The PDK used here is IHP SG13G2 with a modified .lib file: the timing, capacitance and power values were changed, while the .lef, .gds and wire RC files are unchanged. All results below are for the modified .lib, and differ from what the original PDK gives.

`src/rtl/shift_register_scheduler_pkg.sv`:
```
// rtl/shift_register_scheduler_pkg.sv - shared constants and FSM encoding for the shift register scheduler
package shift_register_scheduler_pkg;

    localparam int WORD_W_DEF     = 24;
    // Worst-case writer latency at 24 bits; TIMEOUT has to clear it.
    localparam int WRITER_LAT_MAX = 80;

    typedef enum logic [1:0] {
        ST_IDLE = 2'd0,
        ST_LOAD = 2'd1,
        ST_GAP  = 2'd2,
        ST_ACK  = 2'd3
    } state_t;

endpackage

```
`src/rtl/shift_register_scheduler_if.sv`:
```
// rtl/shift_register_scheduler_if.sv - load/word/done handshake between scheduler and serial writer
interface shift_register_scheduler_if
    import shift_register_scheduler_pkg::*;
#(
    parameter int WORD_W = WORD_W_DEF
) ();

    logic              sr_load;
    logic [WORD_W-1:0] sr_word;
    logic              sr_done;

    modport master (output sr_load, output sr_word, input  sr_done);
    modport slave  (input  sr_load, input  sr_word, output sr_done);

endinterface

```
`src/rtl/shift_register_scheduler_rr_arbiter.sv`:
```
// rtl/shift_register_scheduler_rr_arbiter.sv - combinational round-robin pick starting at ptr
module shift_register_scheduler_rr_arbiter #(
    parameter int N_REQ = 4,
    parameter int IDX_W = $clog2(N_REQ)
) (
    input  logic [N_REQ-1:0] req,
    input  logic [IDX_W-1:0] ptr,
    output logic [N_REQ-1:0] grant,
    output logic [IDX_W-1:0] grant_idx,
    output logic             valid
);

    logic             found;
    logic [IDX_W-1:0] idx;

    always_comb begin
        grant     = '0;
        grant_idx = '0;
        found     = 1'b0;
        idx       = '0;
        for (int k = 0; k < N_REQ; k++) begin
            idx = IDX_W'((int'(ptr) + k) % N_REQ);
            if (!found && req[idx]) begin
                found      = 1'b1;
                grant[idx] = 1'b1;
                grant_idx  = idx;
            end
        end
    end

    assign valid = |req;

endmodule

```
`src/rtl/shift_register_scheduler.sv`:
```
// rtl/shift_register_scheduler.sv - round-robin sharing of one serial writer; SR_SKIP_SAME_EN skips redundant rewrites
module shift_register_scheduler
    import shift_register_scheduler_pkg::*;
#(
    parameter int N_REQ   = 4,
    parameter int WORD_W  = WORD_W_DEF,
    parameter int GAP     = 2,
    parameter int TIMEOUT = 255
) (
    input  logic                      clk,
    input  logic                      rst,
    input  logic [N_REQ-1:0]          req,
    input  logic [N_REQ*WORD_W-1:0]   word_in,
    output logic [N_REQ-1:0]          ack,
    output logic                      err,
    output logic                      busy,
    output logic [$clog2(N_REQ)-1:0]  grant_id,
    shift_register_scheduler_if.master wr
);

    localparam int IDX_W   = $clog2(N_REQ);
    localparam int CNT_MAX = (TIMEOUT > GAP) ? TIMEOUT : GAP;
    localparam int CNT_W   = $clog2(CNT_MAX + 1);

    generate
        if (GAP < 1 || TIMEOUT <= WRITER_LAT_MAX) begin : g_bad_cfg
            $error("shift_register_scheduler: GAP must be >= 1 and TIMEOUT must exceed writer latency");
        end
    endgenerate

    state_t            state, next_state;
    logic [CNT_W-1:0]  cnt;
    logic [IDX_W-1:0]  ptr;
    logic [WORD_W-1:0] sr_word_q;
    logic              sr_load_c;
    logic [N_REQ-1:0]  arb_grant;
    logic [IDX_W-1:0]  arb_idx;
    logic              arb_valid;
    logic [WORD_W-1:0] arb_word;
    logic              timeout_hit;

    shift_register_scheduler_rr_arbiter #(.N_REQ(N_REQ), .IDX_W(IDX_W)) u_arb (
        .req       (req),
        .ptr       (ptr),
        .grant     (arb_grant),
        .grant_idx (arb_idx),
        .valid     (arb_valid)
    );

    // One-hot AND-OR mux of the granted requester's word.
    always_comb begin
        arb_word = '0;
        for (int i = 0; i < N_REQ; i++) begin
            if (arb_grant[i]) arb_word = arb_word | word_in[i*WORD_W +: WORD_W];
        end
    end

    assign timeout_hit = (cnt == CNT_W'(TIMEOUT - 1)) && !wr.sr_done;

`ifdef SR_SKIP_SAME_EN
    logic [WORD_W-1:0] last_word;

    always_ff @(posedge clk or negedge rst) begin
        if (!rst)                            last_word <= '0;
        else if (state == ST_LOAD && wr.sr_done) last_word <= sr_word_q;
    end
`endif

    always_ff @(posedge clk or negedge rst) begin
        if (!rst) state <= ST_IDLE;
        else      state <= next_state;
    end

    always_comb begin
        next_state = state;
        case (state)
            ST_IDLE: begin
                if (arb_valid) begin
                    next_state = ST_LOAD;
`ifdef SR_SKIP_SAME_EN
                    if (arb_word == last_word && !err) next_state = ST_ACK;
`endif
                end
            end
            ST_LOAD: if (wr.sr_done || timeout_hit)    next_state = ST_GAP;
            ST_GAP:  if (cnt == CNT_W'(GAP - 1))       next_state = ST_ACK;
            ST_ACK:  next_state = ST_IDLE;
            default: next_state = ST_IDLE;
        endcase
    end

    always_comb begin
        sr_load_c = 1'b0;
        busy      = 1'b1;
        ack       = '0;
        case (state)
            ST_IDLE: busy = 1'b0;
            ST_LOAD: sr_load_c = 1'b1;
            ST_ACK:  ack[grant_id] = 1'b1;
            default: ;
        endcase
    end

    // Shared counter: LOAD timeout and GAP length, cleared on every state change.
    always_ff @(posedge clk or negedge rst) begin
        if (!rst) begin
            cnt       <= '0;
            ptr       <= '0;
            sr_word_q <= '0;
            grant_id  <= '0;
            err       <= 1'b0;
        end else begin
            if (state == next_state && (state == ST_LOAD || state == ST_GAP)) cnt <= cnt + 1'b1;
            else                                                              cnt <= '0;
            if (state == ST_IDLE && arb_valid) begin
                sr_word_q <= arb_word;
                grant_id  <= arb_idx;
            end
            if (state == ST_LOAD && timeout_hit) err <= 1'b1;
            if (state == ST_ACK)
                ptr <= (grant_id == IDX_W'(N_REQ - 1)) ? '0 : grant_id + 1'b1;
        end
    end

    assign wr.sr_load = sr_load_c;
    assign wr.sr_word = sr_word_q;

endmodule

```
`src/flat_wrapper.sv`:
```
// flat-port wrapper written by rule: the top's interface ports become plain ports
module shift_register_scheduler_flat import shift_register_scheduler_pkg::*;
#(
    parameter int N_REQ   = 4,
    parameter int WORD_W  = WORD_W_DEF,
    parameter int GAP     = 2,
    parameter int TIMEOUT = 255
)
  (clk, rst, req, word_in, ack, err, busy, grant_id, wr_sr_load, wr_sr_word, wr_sr_done);
  shift_register_scheduler_if #(.WORD_W(WORD_W)) wr_i ();
  input  logic clk;
  input  logic rst;
  input  logic [N_REQ-1:0] req;
  input  logic [N_REQ*WORD_W-1:0] word_in;
  output logic [N_REQ-1:0] ack;
  output logic err;
  output logic busy;
  output logic [$clog2(N_REQ)-1:0] grant_id;
  output wire logic [$bits(wr_i.sr_load)-1:0] wr_sr_load;
  output wire logic [$bits(wr_i.sr_word)-1:0] wr_sr_word;
  input wire logic [$bits(wr_i.sr_done)-1:0] wr_sr_done;
  assign wr_sr_load = wr_i.sr_load;
  assign wr_sr_word = wr_i.sr_word;
  assign wr_i.sr_done = wr_sr_done;
  shift_register_scheduler #(.N_REQ(N_REQ), .WORD_W(WORD_W), .GAP(GAP), .TIMEOUT(TIMEOUT)) u_core (.clk(clk), .rst(rst), .req(req), .word_in(word_in), .ack(ack), .err(err), .busy(busy), .grant_id(grant_id), .wr(wr_i));
endmodule
```
`config.mk`:
```
export PLATFORM = ihp-sg13g2
export DESIGN_NAME = shift_register_scheduler_flat
export DESIGN_NICKNAME = d
export VERILOG_FILES = /design/src/rtl/shift_register_scheduler_pkg.sv /design/src/rtl/shift_register_scheduler_if.sv /design/src/rtl/shift_register_scheduler_rr_arbiter.sv /design/src/rtl/shift_register_scheduler.sv /design/src/flat_wrapper.sv
export SDC_FILE = /design/constraint.sdc
export NUM_CORES = 1
export LEC_CHECK = 0
export BUFFER_PORTS_ARGS = -buffer_cell sg13g2_buf_1
export CORE_ASPECT_RATIO = 0.75
export CORE_MARGIN = 35
export CORE_UTILIZATION = 46
export CTS_CLUSTER_DIAMETER = 150
export CTS_CLUSTER_SIZE = 5
export DETAILED_ROUTE_END_ITERATION = 10
export LIB_FILES = /design/modified/sg13g2_stdcell_typ_1p20V_25C.lib
export PLACE_DENSITY = 0.92
export SLEW_MARGIN = 15
export SYNTH_ARGS = -nofsm -noshare
export SYNTH_HDL_FRONTEND = slang
export SYNTH_HIERARCHICAL = 1
export SYNTH_SLANG_ARGS = --single-unit
```
`constraint.sdc`:
```
create_clock -name clk -period 1.1 [get_ports clk]
set_input_delay 0.11 -clock clk [delete_from_list [all_inputs] [get_ports clk]]
set_output_delay 0.11 -clock clk [all_outputs]
set_load 0.02 [all_outputs]
```
`ihp-sg13g2_excerpts/config.mk`:
```
# Excerpt of ihp-sg13g2/config.mk
# A value set with ?= is a default, which the design's own settings replace.
export DONT_USE_CELLS += \
sg13g2_lgcp_1 \
sg13g2_sighold \
sg13g2_slgcp_1 \
sg13g2_dfrbp_2
export MIN_ROUTING_LAYER    ?= Metal2
export MAX_ROUTING_LAYER    ?= Metal5
```
`ihp-sg13g2_excerpts/tech.lef`:
```
# Excerpt of ihp-sg13g2/lef/sg13g2_tech.lef
LAYER Metal2
  TYPE ROUTING ;
  DIRECTION VERTICAL ;
  PITCH 0.48 ;
  WIDTH 0.20 ;
END Metal2
LAYER Metal3
  TYPE ROUTING ;
  DIRECTION HORIZONTAL ;
  PITCH 0.42 ;
  WIDTH 0.20 ;
END Metal3
LAYER Metal4
  TYPE ROUTING ;
  DIRECTION VERTICAL ;
  PITCH 0.48 ;
  WIDTH 0.20 ;
END Metal4
LAYER Metal5
  TYPE ROUTING ;
  DIRECTION HORIZONTAL ;
  PITCH 0.42 ;
  WIDTH 0.20 ;
END Metal5
# Excerpt of ihp-sg13g2/lef/sg13g2_stdcell.lef
SITE CoreSite
  CLASS CORE ;
  SIZE 0.48 BY 3.78 ;
END CoreSite
```
`ihp-sg13g2_excerpts/setRC.tcl`:
```
# Excerpt of ihp-sg13g2/setRC.tcl
# Resistance in kohm and capacitance in pF, per um of wire. Final timing uses extracted values instead.
set_layer_rc -layer Metal2 -resistance 2.53519E-03 -capacitance 1.69121E-04
set_layer_rc -layer Metal3 -resistance 1.54329E-03 -capacitance 1.82832E-04
set_layer_rc -layer Metal4 -resistance 6.31424E-04 -capacitance 1.66454E-04
set_layer_rc -layer Metal5 -resistance 6.84051E-04 -capacitance 8.57431E-05
set_wire_rc -signal -resistance 2.07259E-03 -capacitance 1.73072E-04
set_wire_rc -clock -resistance 2.48603E-03 -capacitance 1.44812E-04
```
`ihp-sg13g2_excerpts/modified/cells.lib`:
```
/* modified .lib (not the original values) */
/* An excerpt, not the whole library; the values are the modified ones that the flow read. Cells:
   for some kinds of gate, the type with the most total area after synthesis of the first run. Some
   cells of the worst setup path after layout of the first run are included. Some of that path's
   arcs have their delay table, with only the index points near the path's slews and loads. Further
   tables are examples, with their first few index points only. Everything else is left out. */
/* /design/modified/sg13g2_stdcell_typ_1p20V_25C.lib (modified) */
library (sg13g2_stdcell_typ_1p20V_25C) {
  delay_model : table_lookup;
  capacitive_load_unit (1,pf);
  leakage_power_unit : "1pW";
  time_unit : "1ns";
  voltage_unit : "1V";
  nom_voltage : 1.2;
  power_lut_template (POWER_7x7ds1) {
    variable_1 : input_transition_time;
    variable_2 : total_output_net_capacitance;
  }
  lu_table_template (TIMING_DELAY_7x7ds1) {
    variable_1 : input_net_transition;
    variable_2 : total_output_net_capacitance;
  }
  power_lut_template (passive_POWER_7x1ds1) {
    variable_1 : input_transition_time;
  }
  cell (sg13g2_a21oi_1) {
    area : 9.072;
    pin (Y) {
      direction : "output";
      function : "!((A1*A2)+B1)";
      timing () {
        related_pin : "A1";
        timing_sense : negative_unate;
        timing_type : combinational;
        cell_rise (TIMING_DELAY_7x7ds1) {
          index_1 ("0.0186, 0.0966, 0.174");
          index_2 ("0.001, 0.0234, 0.039");
          values ( \
            "0.0351826, 0.134027, 0.201552", \
            "0.0544859, 0.158371, 0.226214", \
            "0.0650524, 0.178839, 0.247545" \
          );
        }
      }
      timing () {
        related_pin : "A2";
        timing_sense : negative_unate;
        timing_type : combinational;
        cell_rise (TIMING_DELAY_7x7ds1) {
          index_1 ("0.0186, 0.0966");
          index_2 ("0.001, 0.0234, 0.039");
          values ( \
            "0.0412091, 0.139838, 0.207598", \
            "0.0623434, 0.164728, 0.232594" \
          );
        }
      }
    }
    pin (A1) {
      direction : "input";
      capacitance : 0.00259197;
      rise_capacitance : 0.00256789;
      fall_capacitance : 0.00261605;
    }
    pin (A2) {
      direction : "input";
      capacitance : 0.00262256;
      rise_capacitance : 0.00266241;
      fall_capacitance : 0.00258272;
    }
    pin (B1) {
      direction : "input";
      capacitance : 0.00247533;
      rise_capacitance : 0.00253597;
      fall_capacitance : 0.0024147;
    }
  }
  cell (sg13g2_a22oi_1) {
    area : 10.8486;
    cell_leakage_power : 148.586;
    pin (Y) {
      direction : "output";
      function : "!((A1*A2)+(B1*B2))";
      internal_power () {
        related_pin : "B2";
        rise_power (POWER_7x7ds1) {
          index_1 ("0.0186, 0.0966, 0.174");
          index_2 ("0.001, 0.0234, 0.039");
          values ( \
            "0.00276063, 0.00302131, 0.00300873", \
            "0.00247813, 0.00278008, 0.00284454", \
            "0.00253404, 0.00275938, 0.00275027" \
          );
        }
      }
    }
    pin (A1) {
      direction : "input";
      capacitance : 0.0026691;
      rise_capacitance : 0.00264929;
      fall_capacitance : 0.00268892;
    }
    pin (A2) {
      direction : "input";
      capacitance : 0.00266229;
      rise_capacitance : 0.00270647;
      fall_capacitance : 0.00261812;
    }
    pin (B1) {
      direction : "input";
      capacitance : 0.00261257;
      rise_capacitance : 0.00273054;
      fall_capacitance : 0.0024946;
    }
    pin (B2) {
      direction : "input";
      capacitance : 0.00259324;
      rise_capacitance : 0.00264776;
      fall_capacitance : 0.00253872;
    }
  }
  cell (sg13g2_buf_1) {
    area : 7.2576;
    cell_leakage_power : 86.0473;
    pin (X) {
      direction : "output";
      function : "A";
    }
    pin (A) {
      direction : "input";
      capacitance : 0.00187861;
      rise_capacitance : 0.00190297;
      fall_capacitance : 0.00185426;
    }
  }
  cell (sg13g2_buf_2) {
    area : 9.072;
    pin (X) {
      direction : "output";
      function : "A";
      timing () {
        related_pin : "A";
        timing_sense : positive_unate;
        timing_type : combinational;
        cell_rise (TIMING_DELAY_7x7ds1) {
          index_1 ("0.0186, 0.0966, 0.174");
          index_2 ("0.001, 0.0468, 0.078");
          values ( \
            "0.0555076, 0.12494, 0.168267", \
            "0.0925733, 0.163076, 0.206356", \
            "0.116556, 0.188525, 0.231871" \
          );
        }
      }
    }
    pin (A) {
      direction : "input";
      capacitance : 0.00217399;
      rise_capacitance : 0.00221029;
      fall_capacitance : 0.00213768;
    }
  }
  cell (sg13g2_dfrbpq_1) {
    area : 48.9888;
    cell_leakage_power : 408.413;
    pin (Q) {
      direction : "output";
      function : "IQ";
    }
    pin (CLK) {
      direction : "input";
      capacitance : 0.00243732;
      rise_capacitance : 0.00261303;
      fall_capacitance : 0.00223232;
      internal_power () {
        rise_power (passive_POWER_7x1ds1) {
          index_1 ("0.0186, 0.0966, 0.174");
          values ( \
            "0.00916884, 0.00884821, 0.00887013" \
          );
        }
      }
    }
    pin (D) {
      direction : "input";
      capacitance : 0.00124927;
      rise_capacitance : 0.00124039;
      fall_capacitance : 0.00125815;
    }
    pin (RESET_B) {
      direction : "input";
      capacitance : 0.00447626;
      rise_capacitance : 0.004485;
      fall_capacitance : 0.00446897;
    }
    ff (IQ,IQN) {
      clear : "RESET_B'";
      clocked_on : "CLK";
      next_state : "D";
    }
  }
  cell (sg13g2_dfrbpq_2) {
    area : 50.8032;
    pin (Q) {
      direction : "output";
      function : "IQ";
      timing () {
        related_pin : "CLK";
        timing_sense : non_unate;
        timing_type : rising_edge;
        cell_rise (TIMING_DELAY_7x7ds1) {
          index_1 ("0.0186, 0.0966, 0.174");
          index_2 ("0.001, 0.0468");
          values ( \
            "0.187576, 0.267954", \
            "0.229631, 0.309999", \
            "0.258401, 0.338751" \
          );
        }
      }
    }
    pin (CLK) {
      direction : "input";
      capacitance : 0.00244557;
      rise_capacitance : 0.00262158;
      fall_capacitance : 0.00224022;
    }
    pin (D) {
      direction : "input";
      capacitance : 0.00125249;
      rise_capacitance : 0.00124373;
      fall_capacitance : 0.00126125;
    }
    pin (RESET_B) {
      direction : "input";
      capacitance : 0.00451503;
      rise_capacitance : 0.00452415;
      fall_capacitance : 0.00450744;
    }
    ff (IQ,IQN) {
      clear : "RESET_B'";
      clocked_on : "CLK";
      next_state : "D";
    }
  }
  cell (sg13g2_inv_1) {
    area : 5.4432;
    cell_leakage_power : 34.6518;
    pin (Y) {
      direction : "output";
      function : "!(A)";
      timing () {
        related_pin : "A";
        timing_sense : negative_unate;
        timing_type : combinational;
        cell_rise (TIMING_DELAY_7x7ds1) {
          index_1 ("0.0186, 0.0966");
          index_2 ("0.001, 0.0234");
          values ( \
            "0.0213873, 0.0882928", \
            "0.0414267, 0.132474" \
          );
        }
      }
    }
    pin (A) {
      direction : "input";
      capacitance : 0.00229396;
      rise_capacitance : 0.00233536;
      fall_capacitance : 0.00225257;
    }
  }
  cell (sg13g2_mux2_1) {
    area : 18.144;
    cell_leakage_power : 263.583;
    pin (X) {
      direction : "output";
      function : "(!S*A0)+(S*A1)";
      timing () {
        related_pin : "A0";
        timing_sense : positive_unate;
        timing_type : combinational;
        cell_rise (TIMING_DELAY_7x7ds1) {
          index_1 ("0.0186, 0.0966");
          index_2 ("0.001, 0.0234");
          values ( \
            "0.0832059, 0.157582", \
            "0.120608, 0.195335" \
          );
        }
      }
    }
    pin (A0) {
      direction : "input";
      capacitance : 0.00189077;
      rise_capacitance : 0.00191965;
      fall_capacitance : 0.00186189;
    }
    pin (A1) {
      direction : "input";
      capacitance : 0.00196153;
      rise_capacitance : 0.00199029;
      fall_capacitance : 0.00193278;
    }
    pin (S) {
      direction : "input";
      capacitance : 0.00343421;
      rise_capacitance : 0.00346568;
      fall_capacitance : 0.00340274;
    }
  }
  cell (sg13g2_nand2_1) {
    area : 7.2576;
    cell_leakage_power : 41.4353;
    pin (Y) {
      direction : "output";
      function : "!(A*B)";
      timing () {
        related_pin : "B";
        timing_sense : negative_unate;
        timing_type : combinational;
        cell_fall (TIMING_DELAY_7x7ds1) {
          index_1 ("0.0186, 0.0966");
          index_2 ("0.001, 0.0234, 0.039");
          values ( \
            "0.0231402, 0.0845955, 0.126627", \
            "0.0393983, 0.10894, 0.151488" \
          );
        }
      }
    }
    pin (A) {
      direction : "input";
      capacitance : 0.00242418;
      rise_capacitance : 0.00245922;
      fall_capacitance : 0.00238914;
    }
    pin (B) {
      direction : "input";
      capacitance : 0.00250162;
      rise_capacitance : 0.00260067;
      fall_capacitance : 0.00240257;
    }
  }
  cell (sg13g2_nor2_1) {
    area : 7.2576;
    cell_leakage_power : 59.7049;
    pin (Y) {
      direction : "output";
      function : "!(A+B)";
      internal_power () {
        related_pin : "B";
        rise_power (POWER_7x7ds1) {
          index_1 ("0.0186, 0.0966");
          index_2 ("0.001, 0.0234");
          values ( \
            "0.00264085, 0.00313479", \
            "0.00254223, 0.00283533" \
          );
        }
      }
    }
    pin (A) {
      direction : "input";
      capacitance : 0.0022197;
      rise_capacitance : 0.00219889;
      fall_capacitance : 0.0022405;
    }
    pin (B) {
      direction : "input";
      capacitance : 0.00213091;
      rise_capacitance : 0.00218472;
      fall_capacitance : 0.0020771;
    }
  }
  cell (sg13g2_nor2b_2) {
    area : 12.7008;
    pin (Y) {
      direction : "output";
      function : "!(A+!B_N)";
      timing () {
        related_pin : "B_N";
        timing_sense : positive_unate;
        timing_type : combinational;
        cell_rise (TIMING_DELAY_7x7ds1) {
          index_1 ("0.0186, 0.0966");
          index_2 ("0.001, 0.0468");
          values ( \
            "0.0707016, 0.192584", \
            "0.104926, 0.226914" \
          );
        }
      }
    }
    pin (A) {
      direction : "input";
      capacitance : 0.0041403;
      rise_capacitance : 0.00425443;
      fall_capacitance : 0.00402619;
    }
    pin (B_N) {
      direction : "input";
      capacitance : 0.00195674;
      rise_capacitance : 0.00198926;
      fall_capacitance : 0.00192422;
    }
  }
  cell (sg13g2_o21ai_1) {
    area : 9.072;
    cell_leakage_power : 64.5864;
    pin (Y) {
      direction : "output";
      function : "!((A1+A2)*B1)";
      timing () {
        related_pin : "A1";
        timing_sense : negative_unate;
        timing_type : combinational;
        cell_rise (TIMING_DELAY_7x7ds1) {
          index_1 ("0.0186, 0.0966, 0.174");
          index_2 ("0.001, 0.0234");
          values ( \
            "0.0487943, 0.163248", \
            "0.0696043, 0.186903", \
            "0.0831353, 0.207148" \
          );
        }
      }
    }
    pin (A1) {
      direction : "input";
      capacitance : 0.00266352;
      rise_capacitance : 0.0027367;
      fall_capacitance : 0.00259035;
    }
    pin (A2) {
      direction : "input";
      capacitance : 0.00263907;
      rise_capacitance : 0.00278676;
      fall_capacitance : 0.00249139;
    }
    pin (B1) {
      direction : "input";
      capacitance : 0.00253561;
      rise_capacitance : 0.0026067;
      fall_capacitance : 0.00246452;
    }
  }
  cell (sg13g2_or4_1) {
    area : 14.5152;
    cell_leakage_power : 63.2956;
    pin (X) {
      direction : "output";
      function : "(A+B+C+D)";
      timing () {
        related_pin : "A";
        timing_sense : positive_unate;
        timing_type : combinational;
        cell_rise (TIMING_DELAY_7x7ds1) {
          index_1 ("0.0186, 0.0966");
          index_2 ("0.001, 0.0234, 0.039");
          values ( \
            "0.056742, 0.11524, 0.152356", \
            "0.0929292, 0.151299, 0.188427" \
          );
        }
      }
    }
    pin (A) {
      direction : "input";
      capacitance : 0.00225143;
      rise_capacitance : 0.00226289;
      fall_capacitance : 0.00223997;
    }
    pin (B) {
      direction : "input";
      capacitance : 0.00217252;
      rise_capacitance : 0.00220306;
      fall_capacitance : 0.00214199;
    }
    pin (C) {
      direction : "input";
      capacitance : 0.00214402;
      rise_capacitance : 0.00218837;
      fall_capacitance : 0.00209968;
    }
    pin (D) {
      direction : "input";
      capacitance : 0.00207259;
      rise_capacitance : 0.00216332;
      fall_capacitance : 0.00198187;
    }
  }
  cell (sg13g2_xnor2_1) {
    area : 14.5152;
    cell_leakage_power : 109.07;
    pin (Y) {
      direction : "output";
      function : "!(A^B)";
      timing () {
        related_pin : "A";
        timing_sense : non_unate;
        timing_type : combinational;
        cell_rise (TIMING_DELAY_7x7ds1) {
          index_1 ("0.0186, 0.0966");
          index_2 ("0.001, 0.0234");
          values ( \
            "0.0391652, 0.134219", \
            "0.0589952, 0.15738" \
          );
        }
      }
    }
    pin (A) {
      direction : "input";
      capacitance : 0.00416012;
      rise_capacitance : 0.00418469;
      fall_capacitance : 0.00413556;
    }
    pin (B) {
      direction : "input";
      capacitance : 0.00376535;
      rise_capacitance : 0.00378111;
      fall_capacitance : 0.00374959;
    }
  }
}
```
(results with the modified .lib)
Word-level counts from Yosys, hierarchy flattened
Index checks and enable logic that the tools add are counted.
{"block": "op_classes", "n_addsub": 5, "magnitude_cmp": 10, "n_eq_ne": 7, "n_mux": 42, "bitwise_logic": 6, "n_reduce_logical": 20}
{"operator": "2-to-1 mux 24 bit", "count": 4}
{"operator": "bitwise OR 24 bit", "count": 3}
{"operator": "2-to-1 mux 4 bit", "count": 5}
{"operator": "2-to-1 mux 2 bit", "count": 8}
{"operator": "< comparator 2 x 3 -> 1 bit, second input constant", "count": 5}
{"operator": "2-to-1 mux 1 bit", "count": 14}
{"operator": "logical AND 1 bit", "count": 12}
{"operator": "bitwise OR 4 bit", "count": 3}
{"operator": "demux 1 bit (select 2 bit)", "count": 5}
{"operator": "greater-or-equal comparator 2 x 1 -> 1 bit, second input constant", "count": 5}
{"operator": "adder 8 x 1 -> 8 bit, second input constant", "count": 1}
{"operator": "binary-select mux 1 bit (select 2 bit)", "count": 4}
{"operator": "equality test 8 x 1 -> 1 bit, second input constant", "count": 1}
{"operator": "equality test 8 bit, second input constant", "count": 1}
{"operator": "2-to-1 mux 8 bit", "count": 1}
{"operator": "one-hot mux 2 bit (4 select lines)", "count": 1}
{"operator": "equality test 2 bit, second input constant", "count": 3}
{"operator": "adder 2 x 1 -> 2 bit, second input constant", "count": 2}
{"operator": "adder 2 bit, second input constant", "count": 2}
{"operator": "logical NOT 1 bit", "count": 4}
{"operator": "OR reduction 4 bit", "count": 1}
{"operator": "equality test 2 x 1 -> 1 bit, second input constant", "count": 1}
{"operator": "equality test 2 bit", "count": 1}
{"operator": "logical NOT 2 bit", "count": 1}
{"operator": "logical OR 1 bit", "count": 2}
{"block": "word_totals", "ff_bits": 39, "inputBits": 103, "output_inout_bits": 33, "wordCells": 96}

Longest topological paths before layout
Gate-level depths: netlist of the first run.
{"block": "depth", "word_depth": 19, "depth_mapped": 9, "mapped_depth_nobuf": 7}

By module
The synthesis of the first run kept the hierarchy.
{"module": "shift_register_scheduler", "instances": 1, "cells_each": 212, "area_per_inst_um2": 3688.7, "seq_area_each_um2": 1910.6}
{"module": "shift_register_scheduler_rr_arbiter", "instances": 1, "cells_each": 30, "area_per_inst_um2": 295.7, "seq_area_each_um2": 0.0}

Worst setup path after synthesis of the first run
OpenSTA, ideal clock, no wires.
{"block": "synth_path", "path_kind": "register to register", "start": "register u_core.ptr[1]", "end": "register u_core.sr_word_q[1] (netlist: u_core/wr.sr_word[1])", "setup_ns": 0.129, "t_arrival_ns": 0.858, "required_time_ns": 0.971, "setup_slack_ns": 0.113, "stages_incl_launch_ff": 8, "n_path_buf": 2, "synth_period_minus_slack_ns": 0.987, "cell_sequence": "dfrbpq_1 -> a21o_1 -> a221oi_1 -> buf_1 -> buf_1 -> a22oi_1 -> a21oi_1 -> a21o_1"}
{"block": "synth_via", "word_cells_on_any_way": 54, "cone_classes": "add/sub (3); order compare (8); mux (27); bitwise (6); reduce/logical (10)"}
{"element": "from (decl)", "line": "shift_register_scheduler.sv:33", "text": "logic [IDX_W-1:0] ptr;"}
{"element": "from (signal assigned)", "line": "shift_register_scheduler.sv:121", "text": "ptr <= (grant_id == IDX_W'(N_REQ - 1)) ? '0 : grant_id + 1'b1;"}
{"element": "branches (longest 11 deep; another with < comparator 2 x 3 -> 1 bit)"}
{"element": "2-to-1 mux 4 bit (*)", "line": "shift_register_scheduler_rr_arbiter.sv:23", "text": "if (!found && req[idx]) begin"}
{"element": "named net u_core.arb_grant[1]", "line": "shift_register_scheduler.sv:36", "text": "logic [N_REQ-1:0] arb_grant;"}
{"element": "2-to-1 mux 24 bit (*)", "line": "shift_register_scheduler.sv:54", "text": "if (arb_grant[i]) arb_word = arb_word | word_in[i*WORD_W +: WORD_W];"}
{"element": "bitwise OR 24 bit", "line": "shift_register_scheduler.sv:54"}
{"element": "2-to-1 mux 24 bit (*)", "line": "shift_register_scheduler.sv:54"}
{"element": "bitwise OR 24 bit", "line": "shift_register_scheduler.sv:54"}
{"element": "2-to-1 mux 24 bit (*)", "line": "shift_register_scheduler.sv:54"}
{"element": "to (signal assigned)", "line": "shift_register_scheduler.sv:116", "text": "sr_word_q <= arb_word;"}
{"element": "to (decl)", "line": "shift_register_scheduler.sv:34", "text": "logic [WORD_W-1:0] sr_word_q;"}
Mark *: on every way through the listed nets, which the timed path passes. The select of a mux whose other input is x is not followed.
A chain may end at the register's enable or synchronous reset.

Worst setup path after layout of the first run
{"block": "layout_path", "start": "register u_core.ptr[1]", "end": "register u_core.sr_word_q[18] (netlist: u_core/wr.sr_word[18])"}
{"block": "layout_via", "word_cells_on_any_way": 54, "cone_classes": "add/sub (3); order compare (8); mux (27); bitwise (6); reduce/logical (10)"}
{"element": "branches (longest 11 deep; another with < comparator 2 x 3 -> 1 bit)"}
{"element": "2-to-1 mux 4 bit (*)", "line": "shift_register_scheduler_rr_arbiter.sv:23"}
{"element": "named net u_core.arb_grant[3]", "line": "shift_register_scheduler.sv:36"}
{"element": "2-to-1 mux 24 bit (*)", "line": "shift_register_scheduler.sv:54"}
Marks and branches as above.

The excerpt's cells in the synthesized netlist of the first run
{"cell_type": "dfrbpq_1", "count": 39, "total_area_um2": 1910.6}
{"cell_type": "a22oi_1", "count": 49, "total_area_um2": 531.6}
{"cell_type": "a21oi_1", "count": 29, "total_area_um2": 263.1}
{"cell_type": "nor2_1", "count": 13, "total_area_um2": 94.3}
{"cell_type": "buf_1", "count": 12, "total_area_um2": 87.1}
{"cell_type": "nand2_1", "count": 11, "total_area_um2": 79.8}
{"cell_type": "o21ai_1", "count": 8, "total_area_um2": 72.6}
{"cell_type": "xnor2_1", "count": 5, "total_area_um2": 72.6}
{"cell_type": "mux2_1", "count": 3, "total_area_um2": 54.4}
{"cell_type": "inv_1", "count": 7, "total_area_um2": 38.1}
{"cell_type": "buf_2", "count": 4, "total_area_um2": 36.3}
{"cell_type": "or4_1", "count": 2, "total_area_um2": 29.0}
{"cell_type": "other types (17)", "count": 60, "total_area_um2": 714.9}
{"cell_type": "all cells", "count": 242, "total_area_um2": 3984.4}

Slew, load and delay along the final worst setup path of the first run
Loads are pin plus wire capacitance. Wire resistance can move a delay away from a plain table lookup.
{"block": "layout_path_start", "path_kind": "register to register", "launch_clock_arrival_ns": 0.2130}
{"cell_type": "dfrbpq_2", "arc": "CLK -> Q", "edges": "rise -> rise", "input_wire_delay_ns": 0.0000, "in_slew_ns": 0.0424, "fanout": 7, "output_load_pF": 0.0310, "cell_delay_ns": 0.2529}
{"cell_type": "nand2_1", "arc": "B -> Y", "edges": "rise -> fall", "input_wire_delay_ns": 0.0002, "in_slew_ns": 0.0825, "fanout": 2, "output_load_pF": 0.0069, "cell_delay_ns": 0.0545}
{"cell_type": "a21oi_1", "arc": "A2 -> Y", "edges": "fall -> rise", "input_wire_delay_ns": 0.0000, "in_slew_ns": 0.0390, "fanout": 1, "output_load_pF": 0.0040, "cell_delay_ns": 0.0598}
{"cell_type": "nor2b_2", "arc": "B_N -> Y", "edges": "rise -> rise", "input_wire_delay_ns": 0.0000, "in_slew_ns": 0.0508, "fanout": 2, "output_load_pF": 0.0119, "cell_delay_ns": 0.1136}
{"cell_type": "buf_4", "arc": "A -> X", "edges": "rise -> rise", "input_wire_delay_ns": 0.0001, "in_slew_ns": 0.0623, "fanout": 7, "output_load_pF": 0.0374, "cell_delay_ns": 0.1224}
{"cell_type": "buf_2", "arc": "A -> X", "edges": "rise -> rise", "input_wire_delay_ns": 0.0015, "in_slew_ns": 0.0528, "fanout": 6, "output_load_pF": 0.0270, "cell_delay_ns": 0.1112}
{"cell_type": "a22oi_1", "arc": "A1 -> Y", "edges": "rise -> fall", "input_wire_delay_ns": 0.0006, "in_slew_ns": 0.0645, "fanout": 1, "output_load_pF": 0.0075, "cell_delay_ns": 0.0695}
{"cell_type": "a21oi_1", "arc": "A1 -> Y", "edges": "fall -> rise", "input_wire_delay_ns": 0.0001, "in_slew_ns": 0.0558, "fanout": 1, "output_load_pF": 0.0058, "cell_delay_ns": 0.0661}
{"cell_type": "a21o_1", "arc": "B1 -> X", "edges": "rise -> rise", "input_wire_delay_ns": 0.0001, "in_slew_ns": 0.0559, "fanout": 1, "output_load_pF": 0.0021, "cell_delay_ns": 0.0543}
{"block": "layout_capture", "t_arrival_ns": 1.1200, "required_time_ns": 1.1853, "setup_slack_ns": 0.0653}

(results with the modified .lib)
==> impl_metrics.yaml, run 1 <==
clock_network:
  numCtsBuffers: 9
  cts-hold-fix-buffers: 0
  cts_sinks: 39
  clk_pin_slew_ns: 0.04
  htree_levels: 3
  cts_tree: "done"
  clock_latency_ns: 0.21
  clock_path_buffers: 2
  root_buffer: "buf_4"
grt:
  grt_pass1_wl_um: 19000
  overflow: 0
  antenna_found_initial: 0
  grt_pass1_vias: 2594
  grt_max_degree: 9
  grt_usage: 0.0651
route:
  drt.antenna.violating_nets: 0
  via_count: 2486
  drc: 0
  vias_per_cell: 5.90
  wl_per_cell_um: 32.0
  wl_um: 13500
  drtPass1Iterations: 5
  drtIter0Drc: 141
critical_path:
  worst_setup_path_start_kind: "flip-flop"
  worst-endpoint-arrival_ns: 1.12
  r2r-end: "u_core/wr.sr_word[18]$_DFFE_PN0P_"
  reg2reg_slack_ns: 0.07
  rr_startpoint: "u_core/ptr[1]$_DFFE_PN0P_"
  worst_r2r_path_depth: 8
  end_kind: "flip-flop"
  path_max_fanout: 7
  crit_required_ns: 1.19
  critPathLaunch: "u_core/ptr[1]$_DFFE_PN0P_"
  cp-endpoint: "u_core/wr.sr_word[18]$_DFFE_PN0P_"
  critical_path_class: "reg2reg"
worst_hold_path:
  min_path_type: "in2reg"
synthesis:
  ys_seq_elements: 39
  synth.yosys.seq_area_share: 0.480
  netlist_instances: 242
  syn_avg_cell_area_um2: 16.5
  ys_warn_count: 5
  ys.flop_type: "dfrbpq_1"
  synth.distinct_cells: 29
  syn-num-nets: 345
  netlist_area_um2: 3990
die:
  die_h_um: 151
  die_area_um2: 26700
  start_util: 0.493
  row_count: 20
  die_x_um: 177
  coreArea_um2: 8090
  tap_cells: 0
  io-pin-count: 136
final_layout:
  syn_to_final_growth_pct: 34.9
  drive_gt1_frac: 0.0879
  num-nets-final: 525
  finalCoreUtilization: 0.664
  final-seq-area_um2: 1910
  fillers: 421
  multiInputGateArea_um2: 1860
  diodes: 0
placed_design:
  numPortBuffers: 135
  place_hpwl_um: 11900
  gp_congestion: 0.617
sta:
  drv_fanout: 0
  fmax_ghz: 0.966
  tns_ns: 0
  rsz0062_at_grt: "no"
  setup_viol_count_final: 0
  fin_crit_ns: 1.03
  finalMaxSlewViolations: 0
  finClkSkew_ns: 0.00711
  hold_violations: 0
  post-route-period-util: 0.941
  hold_slack_ns: 0.0851
  max-slew-margin-rel: 0.928
  tightestPinTransition_ns: 0.180
run:
  cap_violations: 0
power_and_ir_drop:
  p_leak_nw: 133
  p_per_area_nw_per_um2: 944
  peakVddDrop_uv: 12000
status:
  status: "complete, no violations"
==> kinds of logic after synthesis <==
family / after synthesis / share of synthesized area
AOI/OAI and AO/OA: 118 / 0.321
xor gates and xnor gates: 8 / 0.0291
buffers and inverters: 28 / 0.0574
DFF: 39 / 0.480
and+or+nand+nor: 46 / 0.0993
muxes: 3 / 0.0137
==> how the worst min path moves through the flow <==
stage | cells past startpoint | endpoint | from
2_1_floorplan | 0 | u_core/cnt[0]$_DFF_PN0_ | rst
3_5_place_dp | 1 | u_core/err$_DFFE_PN0P_ | u_core/err$_DFFE_PN0P_
5_1_grt | 3 | u_core/state[1]$_DFF_PN0_ | wr_sr_done
4_1_cts | 3 | u_core/state[1]$_DFF_PN0_ | wr_sr_done
6_report | 3 | u_core/state[1]$_DFF_PN0_ | wr_sr_done
3_3_place_gp | 1 | u_core/err$_DFFE_PN0P_ | u_core/err$_DFFE_PN0P_
==> metal layers <==
metal	track usage	routed length [µm]	share of wire	up-vias
Metal5	0	25	0.0019	-
Metal3	0.104	5980	0.44	59
Metal4	0	225	0.017	2
Metal2	0.164	7270	0.54	1132
Metal1	-	-	-	1293
==> what timing repair did <==
action | 4_1_cts | 5_1_grt
pin swaps | 1 | 1
gates resized for setup | 3 | 8
endpoints found under the setup margin | 16 | 22
setup buffers | 2 | 2
==> cells in the final DEF (no fill, tap or decap), drive strengths merged <==
| cell | n |
|---|---|
| xnor2 | 5 |
| dfrbpq | 39 |
| inv | 11 |
| nand2 | 11 |
| a21o | 29 |
| or3 | 1 |
| mux2 | 3 |
| o21ai | 8 |
| nor4 | 2 |
| nor2b | 4 |
| a21oi | 30 |
| nand3 | 4 |
| nor2 | 13 |
| a22oi | 49 |
| nand4 | 1 |
| nand2b | 2 |
| or2 | 3 |
| nor3 | 3 |
| or4 | 2 |
| a221oi | 2 |
| xor2 | 3 |
| buf | 196 |
==> cell type report <==
type                    count  area share
repair buffers            187       0.261
flip-flops and latches     39       0.356
multi-input cells         175       0.345
clock inverters             1     0.00101
inverters                  10      0.0125
clock buffers               9      0.0243
==> power breakdown <==
group          switching [mW]  internal (mW)
Combinational            1.24          0.858
Clock                   0.291          0.239
Sequential              0.219           2.22
==> Yosys cell counts (2+ instances only) <==
library cell | instances | area (µm²)
or2_1 | 2 | 18.1
a21oi_1 | 29 | 263
a22oi_1 | 49 | 532
dfrbpq_1 | 39 | 1910
o21ai_1 | 8 | 72.6
buf_1 | 12 | 87.1
buf_2 | 4 | 36.3
nand3_1 | 4 | 36.3
nor3_1 | 3 | 27.2
a221oi_1 | 2 | 29.0
nand2b_1 | 2 | 18.1
nand2_1 | 11 | 79.8
inv_4 | 2 | 21.8
xnor2_1 | 5 | 72.6
a21o_1 | 29 | 368
or4_1 | 2 | 29.0
mux2_1 | 3 | 54.4
nor2_1 | 13 | 94.3
inv_1 | 7 | 38.1
nor2b_1 | 4 | 36.3
xor2_1 | 3 | 43.5
nor4_1 | 2 | 21.8
==> worst max-delay path: stages, from the launching register on <==
cell and delay [ns]:
dfrbpq_2 0.25, nand2_1 0.05, a21oi_1 0.06, nor2b_2 0.11
buf_4 0.12, buf_2 0.11, a22oi_1 0.07, a21oi_1 0.07
a21o_1 0.05
==> registers in the layout, indices dropped and copies added, names as in the netlist <==
signal	cells
u_core/wr.sr_word	24
u_core/cnt	8
u_core/grant_id	2
u_core/ptr	2
u_core/state	2
u_core/err	1
==> through the flow <==
stage,worst slack [ns],std cells,power (mW),instance area (µm²)
6_report,0.0653,421,5.08,5380
3_5_place_dp,-0.0268,407,4.52,5180
5_1_grt,0.00119,421,5.39,5380
3_3_place_gp,-0.0164,407,4.43,5180
4_1_cts,0.0191,419,5.06,5330
2_1_floorplan,0.113,242,3.71,3990
No activity file was read; power rests on OpenSTA's default activity.
==> run 2, diff against run 1 <==
Clock period 1.1 ns to 0.97 ns, I/O delays scaled along.
(results with the modified .lib)
==> run 2 against run 1 <==
The run now ends with setup timing unresolved. Clock power rose by 11%. Count of clock-buffer cells in the layout did not move. Wire length rose by 4.1%. Global-route usage rose by 0.092 points. Critical endpoint is now u_core/wr.sr_word[7]$_DFFE_PN0P_. Clock skew fell by 0.0042 ns. Critical path depth fell by 1. Final area rose by 5.0%. Via count rose by 5.2%. Sequential share of layout area fell by 1.7 points. Worst setup slack got worse by 0.10 ns. Combinational power rose by 28%.
==> impl_metrics.yaml, run 2 (synthesis results as in run 1) <==
status:
  status: "complete, but fails checks"
  violations: "setup timing"
critical_path:
  worst_r2r_path_depth: 7
  cp-endpoint: "u_core/wr.sr_word[7]$_DFFE_PN0P_"
  path_max_fanout: 7
  end_kind: "flip-flop"
  worst-endpoint-arrival_ns: 1.09
  crit_chain: "a21o_1 -> a221oi_1 -> buf_8 -> buf_8 -> a22oi_1 -> a21oi_1 -> a21o_1"
  slowest_delay_ns: 0.24
  rr_startpoint: "u_core/ptr[1]$_DFFE_PN0P_"
  reg2reg_slack_ns: -0.04
  critPathLaunch: "u_core/ptr[1]$_DFFE_PN0P_"
  worst_path_max_delay_cell: "dfrbpq_2"
  worst_setup_path_start_kind: "flip-flop"
  r2r-end: "u_core/wr.sr_word[7]$_DFFE_PN0P_"
  crit_required_ns: 1.05
  critical_path_class: "reg2reg"
grt:
  antenna_found_initial: 0
  grt_pass1_vias: 2559
  grt_usage: 0.0661
  grt_max_degree: 9
  grt_pass1_wl_um: 19100
  overflow: 0
clock_network:
  clock_latency_ns: 0.21
  clock_path_buffers: 2
  cts_sinks: 39
  clk_pin_slew_ns: 0.04
  numCtsBuffers: 9
  root_buffer: "buf_4"
  cts_tree: "done"
  htree_levels: 3
final_layout:
  diodes: 0
  multiInputGateArea_um2: 1860
  fillers: 383
  largest_reg_flops: 24
  num-nets-final: 527
  syn_to_final_growth_pct: 41.6
  final_common_cell: "buf_1"
  finalCoreUtilization: 0.697
  final_cell_mix: "buf_1, a22oi_1, dfrbpq_1"
  drive_gt1_frac: 0.0993
  final-seq-area_um2: 1910
power_and_ir_drop:
  p_int_mw: 4.00
  pwr-share-seq: 0.457
  p_comb_frac: 0.446
  p_leak_nw: 132
  power_switching_mw: 2.04
  peakVddDrop_uv: 13700
  clkPwrFrac: 0.097
  p_per_area_nw_per_um2: 1070
  sw_frac_of_total: 0.338
sta:
  setup_viol_count_final: 24
  setup_slack_ns: -0.0378
  post-route-period-util: 1.04
  hold_slack_ns: 0.0715
  finalMaxSlewViolations: 0
  tightestPinTransition_ns: 0.189
  max-slew-margin-rel: 0.925
  finClkSkew_ns: 0.00291
  fmax_ghz: 0.992
  hold_violations: 0
  rsz0062_at_grt: "yes"
  tns_ns: -0.475
  fin_crit_ns: 1.01
  drv_fanout: 0
die:
  io-pin-count: 136
  die_area_um2: 26700
  coreArea_um2: 8090
  row_count: 20
  tap_cells: 0
  die_h_um: 151
  die_x_um: 177
  start_util: 0.493
route:
  via_count: 2616
  wl_per_cell_um: 33.2
  wl_um: 14000
  highest_layer: "Metal4"
  drt.antenna.violating_nets: 0
  drc: 0
  vias_per_cell: 6.18
  drtIter0Drc: 221
  drtPass1Iterations: 4
  metal3_length_um: 5800
  metal4_length_um: 521
  wl_metal2_um: 7730
placed_design:
  place_hpwl_um: 12000
  gp_congestion: 0.609
  numPortBuffers: 135
run:
  cap_violations: 0
worst_hold_path:
  min_path_type: "in2reg"
==> run 2: cell count changes in the layout (fill, tap and decap cells not counted), sizes merged <==
cell | previous run | this run
buf | 196 | 198
==> run 2: layout make-up <==
cell class,instances,share of cell area
multi-input combinational,175,0.330
inverter,10,0.0132
timing repair buffer,189,0.294
clock inverter,1,0.000965
clock buffer,9,0.0232
sequential,39,0.339
==> run 2: worst min path at each step <==
stage | startpoint | endpoint | slack [ns] | cells after the start
2_1_floorplan | rst | u_core/cnt[0]$_DFF_PN0_ | 0.21 | 0
3_3_place_gp | u_core/err$_DFFE_PN0P_ | u_core/err$_DFFE_PN0P_ | 0.27 | 1
3_5_place_dp | u_core/err$_DFFE_PN0P_ | u_core/err$_DFFE_PN0P_ | 0.27 | 1
4_1_cts | wr_sr_done | u_core/state[1]$_DFF_PN0_ | 0.07 | 3
5_1_grt | wr_sr_done | u_core/state[1]$_DFF_PN0_ | 0.06 | 3
6_report | wr_sr_done | u_core/state[1]$_DFF_PN0_ | 0.07 | 3
==> run 2: critical path, delay by kind of cell (launching register included) <==
family / cells / cell delay (ns)
AO/OA/AOI/OAI: 5 / 0.44
flip-flops: 1 / 0.24
buffers and inverters: 2 / 0.21
==> run 2: power groups by stage <==
stage / clock network (mW) / logic, mW / registers, mW
finish: 0.589 / 2.69 / 2.76
global route: 0.661 / 2.93 / 2.80
CTS: 0.604 / 2.48 / 2.75
detailed placement: 0 / 2.33 / 2.77
global placement: 0 / 2.28 / 2.74
floorplan: 0 / 1.21 / 3.00
==> run 2: per-layer routing <==
| layer | track usage | vias up |
|---|---|---|
| Metal1 | - | 1297 |
| Metal2 | 0.176 | 1232 |
| Metal3 | 0.0972 | 87 |
| Metal5 | 0 | - |
| Metal4 | 0 | 0 |
==> run 2: through the flow <==
step	setup slack [ns]	total power [mW]	instance area, µm²	std cells
2_1_floorplan	0.00303	4.22	3990	242
3_3_place_gp	-0.0342	5.02	5170	406
3_5_place_dp	-0.0903	5.10	5170	406
4_1_cts	-0.0152	5.83	5440	421
5_1_grt	-0.0985	6.39	5640	423
6_report	-0.0378	6.04	5640	423
==> run 2: timing repair <==
| action | CTS | global route |
|---|---|---|
| endpoints found under the setup margin | 25 | 25 |
| hold buffers | 0 | 0 |
| setup buffers | 5 | 3 |
| pin swaps | 6 | 14 |
| resized for setup | 17 | 20 |
| cloned | 0 | 0 |
==> run 3, diff against run 2 <==
Settings changed: ABC_CLOCK_PERIOD_IN_PS from default to 970, CORE_ASPECT_RATIO 0.75 to default, CORE_UTILIZATION 46 to 43, PLACE_DENSITY 0.92 to 0.88.
(results with the modified .lib)
==> run 3 against run 2 <==
The run still ends with setup timing unresolved. Worst setup slack improved by 0.012 ns. Maximum frequency increased by 1.2%. Total power decreased by 2.9%. Non-clock buffer count decreased by 4. Critical endpoint is now u_core/wr.sr_word[4]$_DFFE_PN0P_. Largest cell class unchanged. Highest routed layer unchanged.
==> impl_metrics.yaml, run 3 (synthesis results as in run 1) <==
sta:
  drv_fanout: 0
  hold_slack_ns: 0.0699
  fmax_ghz: 1.00
  finClkSkew_ns: 0.00874
  post-route-period-util: 1.03
  rsz0062_at_grt: "yes"
  setup_slack_ns: -0.0258
  tns_ns: -0.264
  finalMaxSlewViolations: 0
  hold_violations: 0
  tightestPinTransition_ns: 0.173
  fin_crit_ns: 0.996
  setup_viol_count_final: 16
  max-slew-margin-rel: 0.931
die:
  tap_cells: 0
  row_count: 24
  io-pin-count: 136
  die_x_um: 166
  die_area_um2: 27600
  start_util: 0.458
  coreArea_um2: 8710
  die_h_um: 166
run:
  cap_violations: 0
clock_network:
  clk_pin_slew_ns: 0.05
  clock_latency_ns: 0.21
  cts_sinks: 39
  cts_tree: "done"
  htree_levels: 3
  clock_path_buffers: 2
  numCtsBuffers: 9
  root_buffer: "buf_4"
  cts-hold-fix-buffers: 0
final_layout:
  final-seq-area_um2: 1910
  design_area_um2: 5500
  syn_to_final_growth_pct: 38.0
  largest_reg_flops: 24
  num-nets-final: 523
  stdcell_count: 419
  drive_gt1_frac: 0.103
  multiInputGateArea_um2: 1870
  final_common_cell: "buf_1"
  final_cell_mix: "buf_1, a22oi_1, dfrbpq_1"
  fillers: 475
  diodes: 0
critical_path:
  end_kind: "flip-flop"
  worst_setup_path_start_kind: "flip-flop"
  worst-endpoint-arrival_ns: 1.08
  path_max_fanout: 6
  r2r-end: "u_core/wr.sr_word[4]$_DFFE_PN0P_"
  cp-endpoint: "u_core/wr.sr_word[4]$_DFFE_PN0P_"
  critical_path_class: "reg2reg"
  reg2reg_slack_ns: -0.03
  worst_r2r_path_depth: 7
  rr_startpoint: "u_core/ptr[1]$_DFFE_PN0P_"
  crit_required_ns: 1.05
  critPathLaunch: "u_core/ptr[1]$_DFFE_PN0P_"
route:
  wl_um: 13700
  drtPass1Iterations: 4
  wl_per_cell_um: 32.8
  wl_metal2_um: 7330
  metal4_length_um: 509
  metal3_length_um: 5900
  drc: 0
  highest_layer: "Metal4"
  via_count: 2571
  drt.antenna.violating_nets: 0
  vias_per_cell: 6.14
  drtIter0Drc: 143
grt:
  grt_max_degree: 9
  grt_pass1_wl_um: 19600
  overflow: 0
  antenna_found_initial: 0
  grt_pass1_vias: 2573
  grt_usage: 0.0645
placed_design:
  dp_cells: 404
  place_hpwl_um: 11800
  pre_cts_slack_ns: -0.0625
  numPortBuffers: 135
  placed_cell_area_um2: 5160
  gp_congestion: 0.608
status:
  violations: "setup timing"
  status: "complete, but fails checks"
worst_hold_path:
  min_path_type: "in2reg"
power_and_ir_drop:
  p_leak_nw: 153
  peakVddDrop_uv: 13300
  p_per_area_nw_per_um2: 1070
## run 3: changes by cell type in the layout (fill, tap and decap cells not counted)
cell / delta
inv_8: -1
buf_8: -3
buf_4: +1
buf_2: +4
inv_4: +1
buf_16: -2
buf_1: -4
a21oi_1: -1
a21oi_2: +1
## run 3: repair_timing
action                     in CTS  in global routing
setup buffers                   1                  4
gates resized for setup        11                 16
pin swaps                      14                 13
cloned                          0                  0
setup endpoints to repair      24                 24
## run 3: critical path, cell delays in order, from the launching register on
cell	delay [ns]
dfrbpq_2	0.24
a21o_1	0.09
a221oi_1	0.13
buf_2	0.14
buf_8	0.09
a22oi_1	0.05
a21oi_1	0.06
a21o_1	0.05
## run 3: how the worst min path moves through the flow
stage | depth (start not counted) | slack (ns) | endpoint | from
6_report | 3 | 0.07 | u_core/state[1]$_DFF_PN0_ | wr_sr_done
5_1_grt | 3 | 0.06 | u_core/state[1]$_DFF_PN0_ | wr_sr_done
4_1_cts | 3 | 0.06 | u_core/state[1]$_DFF_PN0_ | wr_sr_done
3_5_place_dp | 1 | 0.28 | u_core/err$_DFFE_PN0P_ | u_core/err$_DFFE_PN0P_
3_3_place_gp | 1 | 0.27 | u_core/err$_DFFE_PN0P_ | u_core/err$_DFFE_PN0P_
2_1_floorplan | 0 | 0.21 | u_core/cnt[0]$_DFF_PN0_ | rst
## run 3: layout make-up
type / instances / share of cell area
Clock buffer: 9 / 0.0237
Clock inverter: 1 / 0.000989
Inverter: 10 / 0.0122
Multi-Input combinational cell: 175 / 0.339
Sequential cell: 39 / 0.348
Timing Repair Buffer: 185 / 0.276
## run 3: metal layers
metal | vias up | track usage
Metal4 | 0 | 0
Metal2 | 1187 | 0.168
Metal3 | 94 | 0.0978
Metal5 | - | 0
Metal1 | 1290 | -
## run 3: per-stage QoR
stage	utilization	total power, mW
6_report	0.632	5.87
2_1_floorplan	-	4.22
3_5_place_dp	0.593	5.10
3_3_place_gp	0.593	5.01
5_1_grt	0.632	6.24
4_1_cts	0.618	5.79
## run 3: where the power goes
group          internal (mW)  switching, mW  total, mW
combinational           1.08           1.43       2.51
clock                  0.272          0.329      0.600
sequential              2.52          0.235       2.76
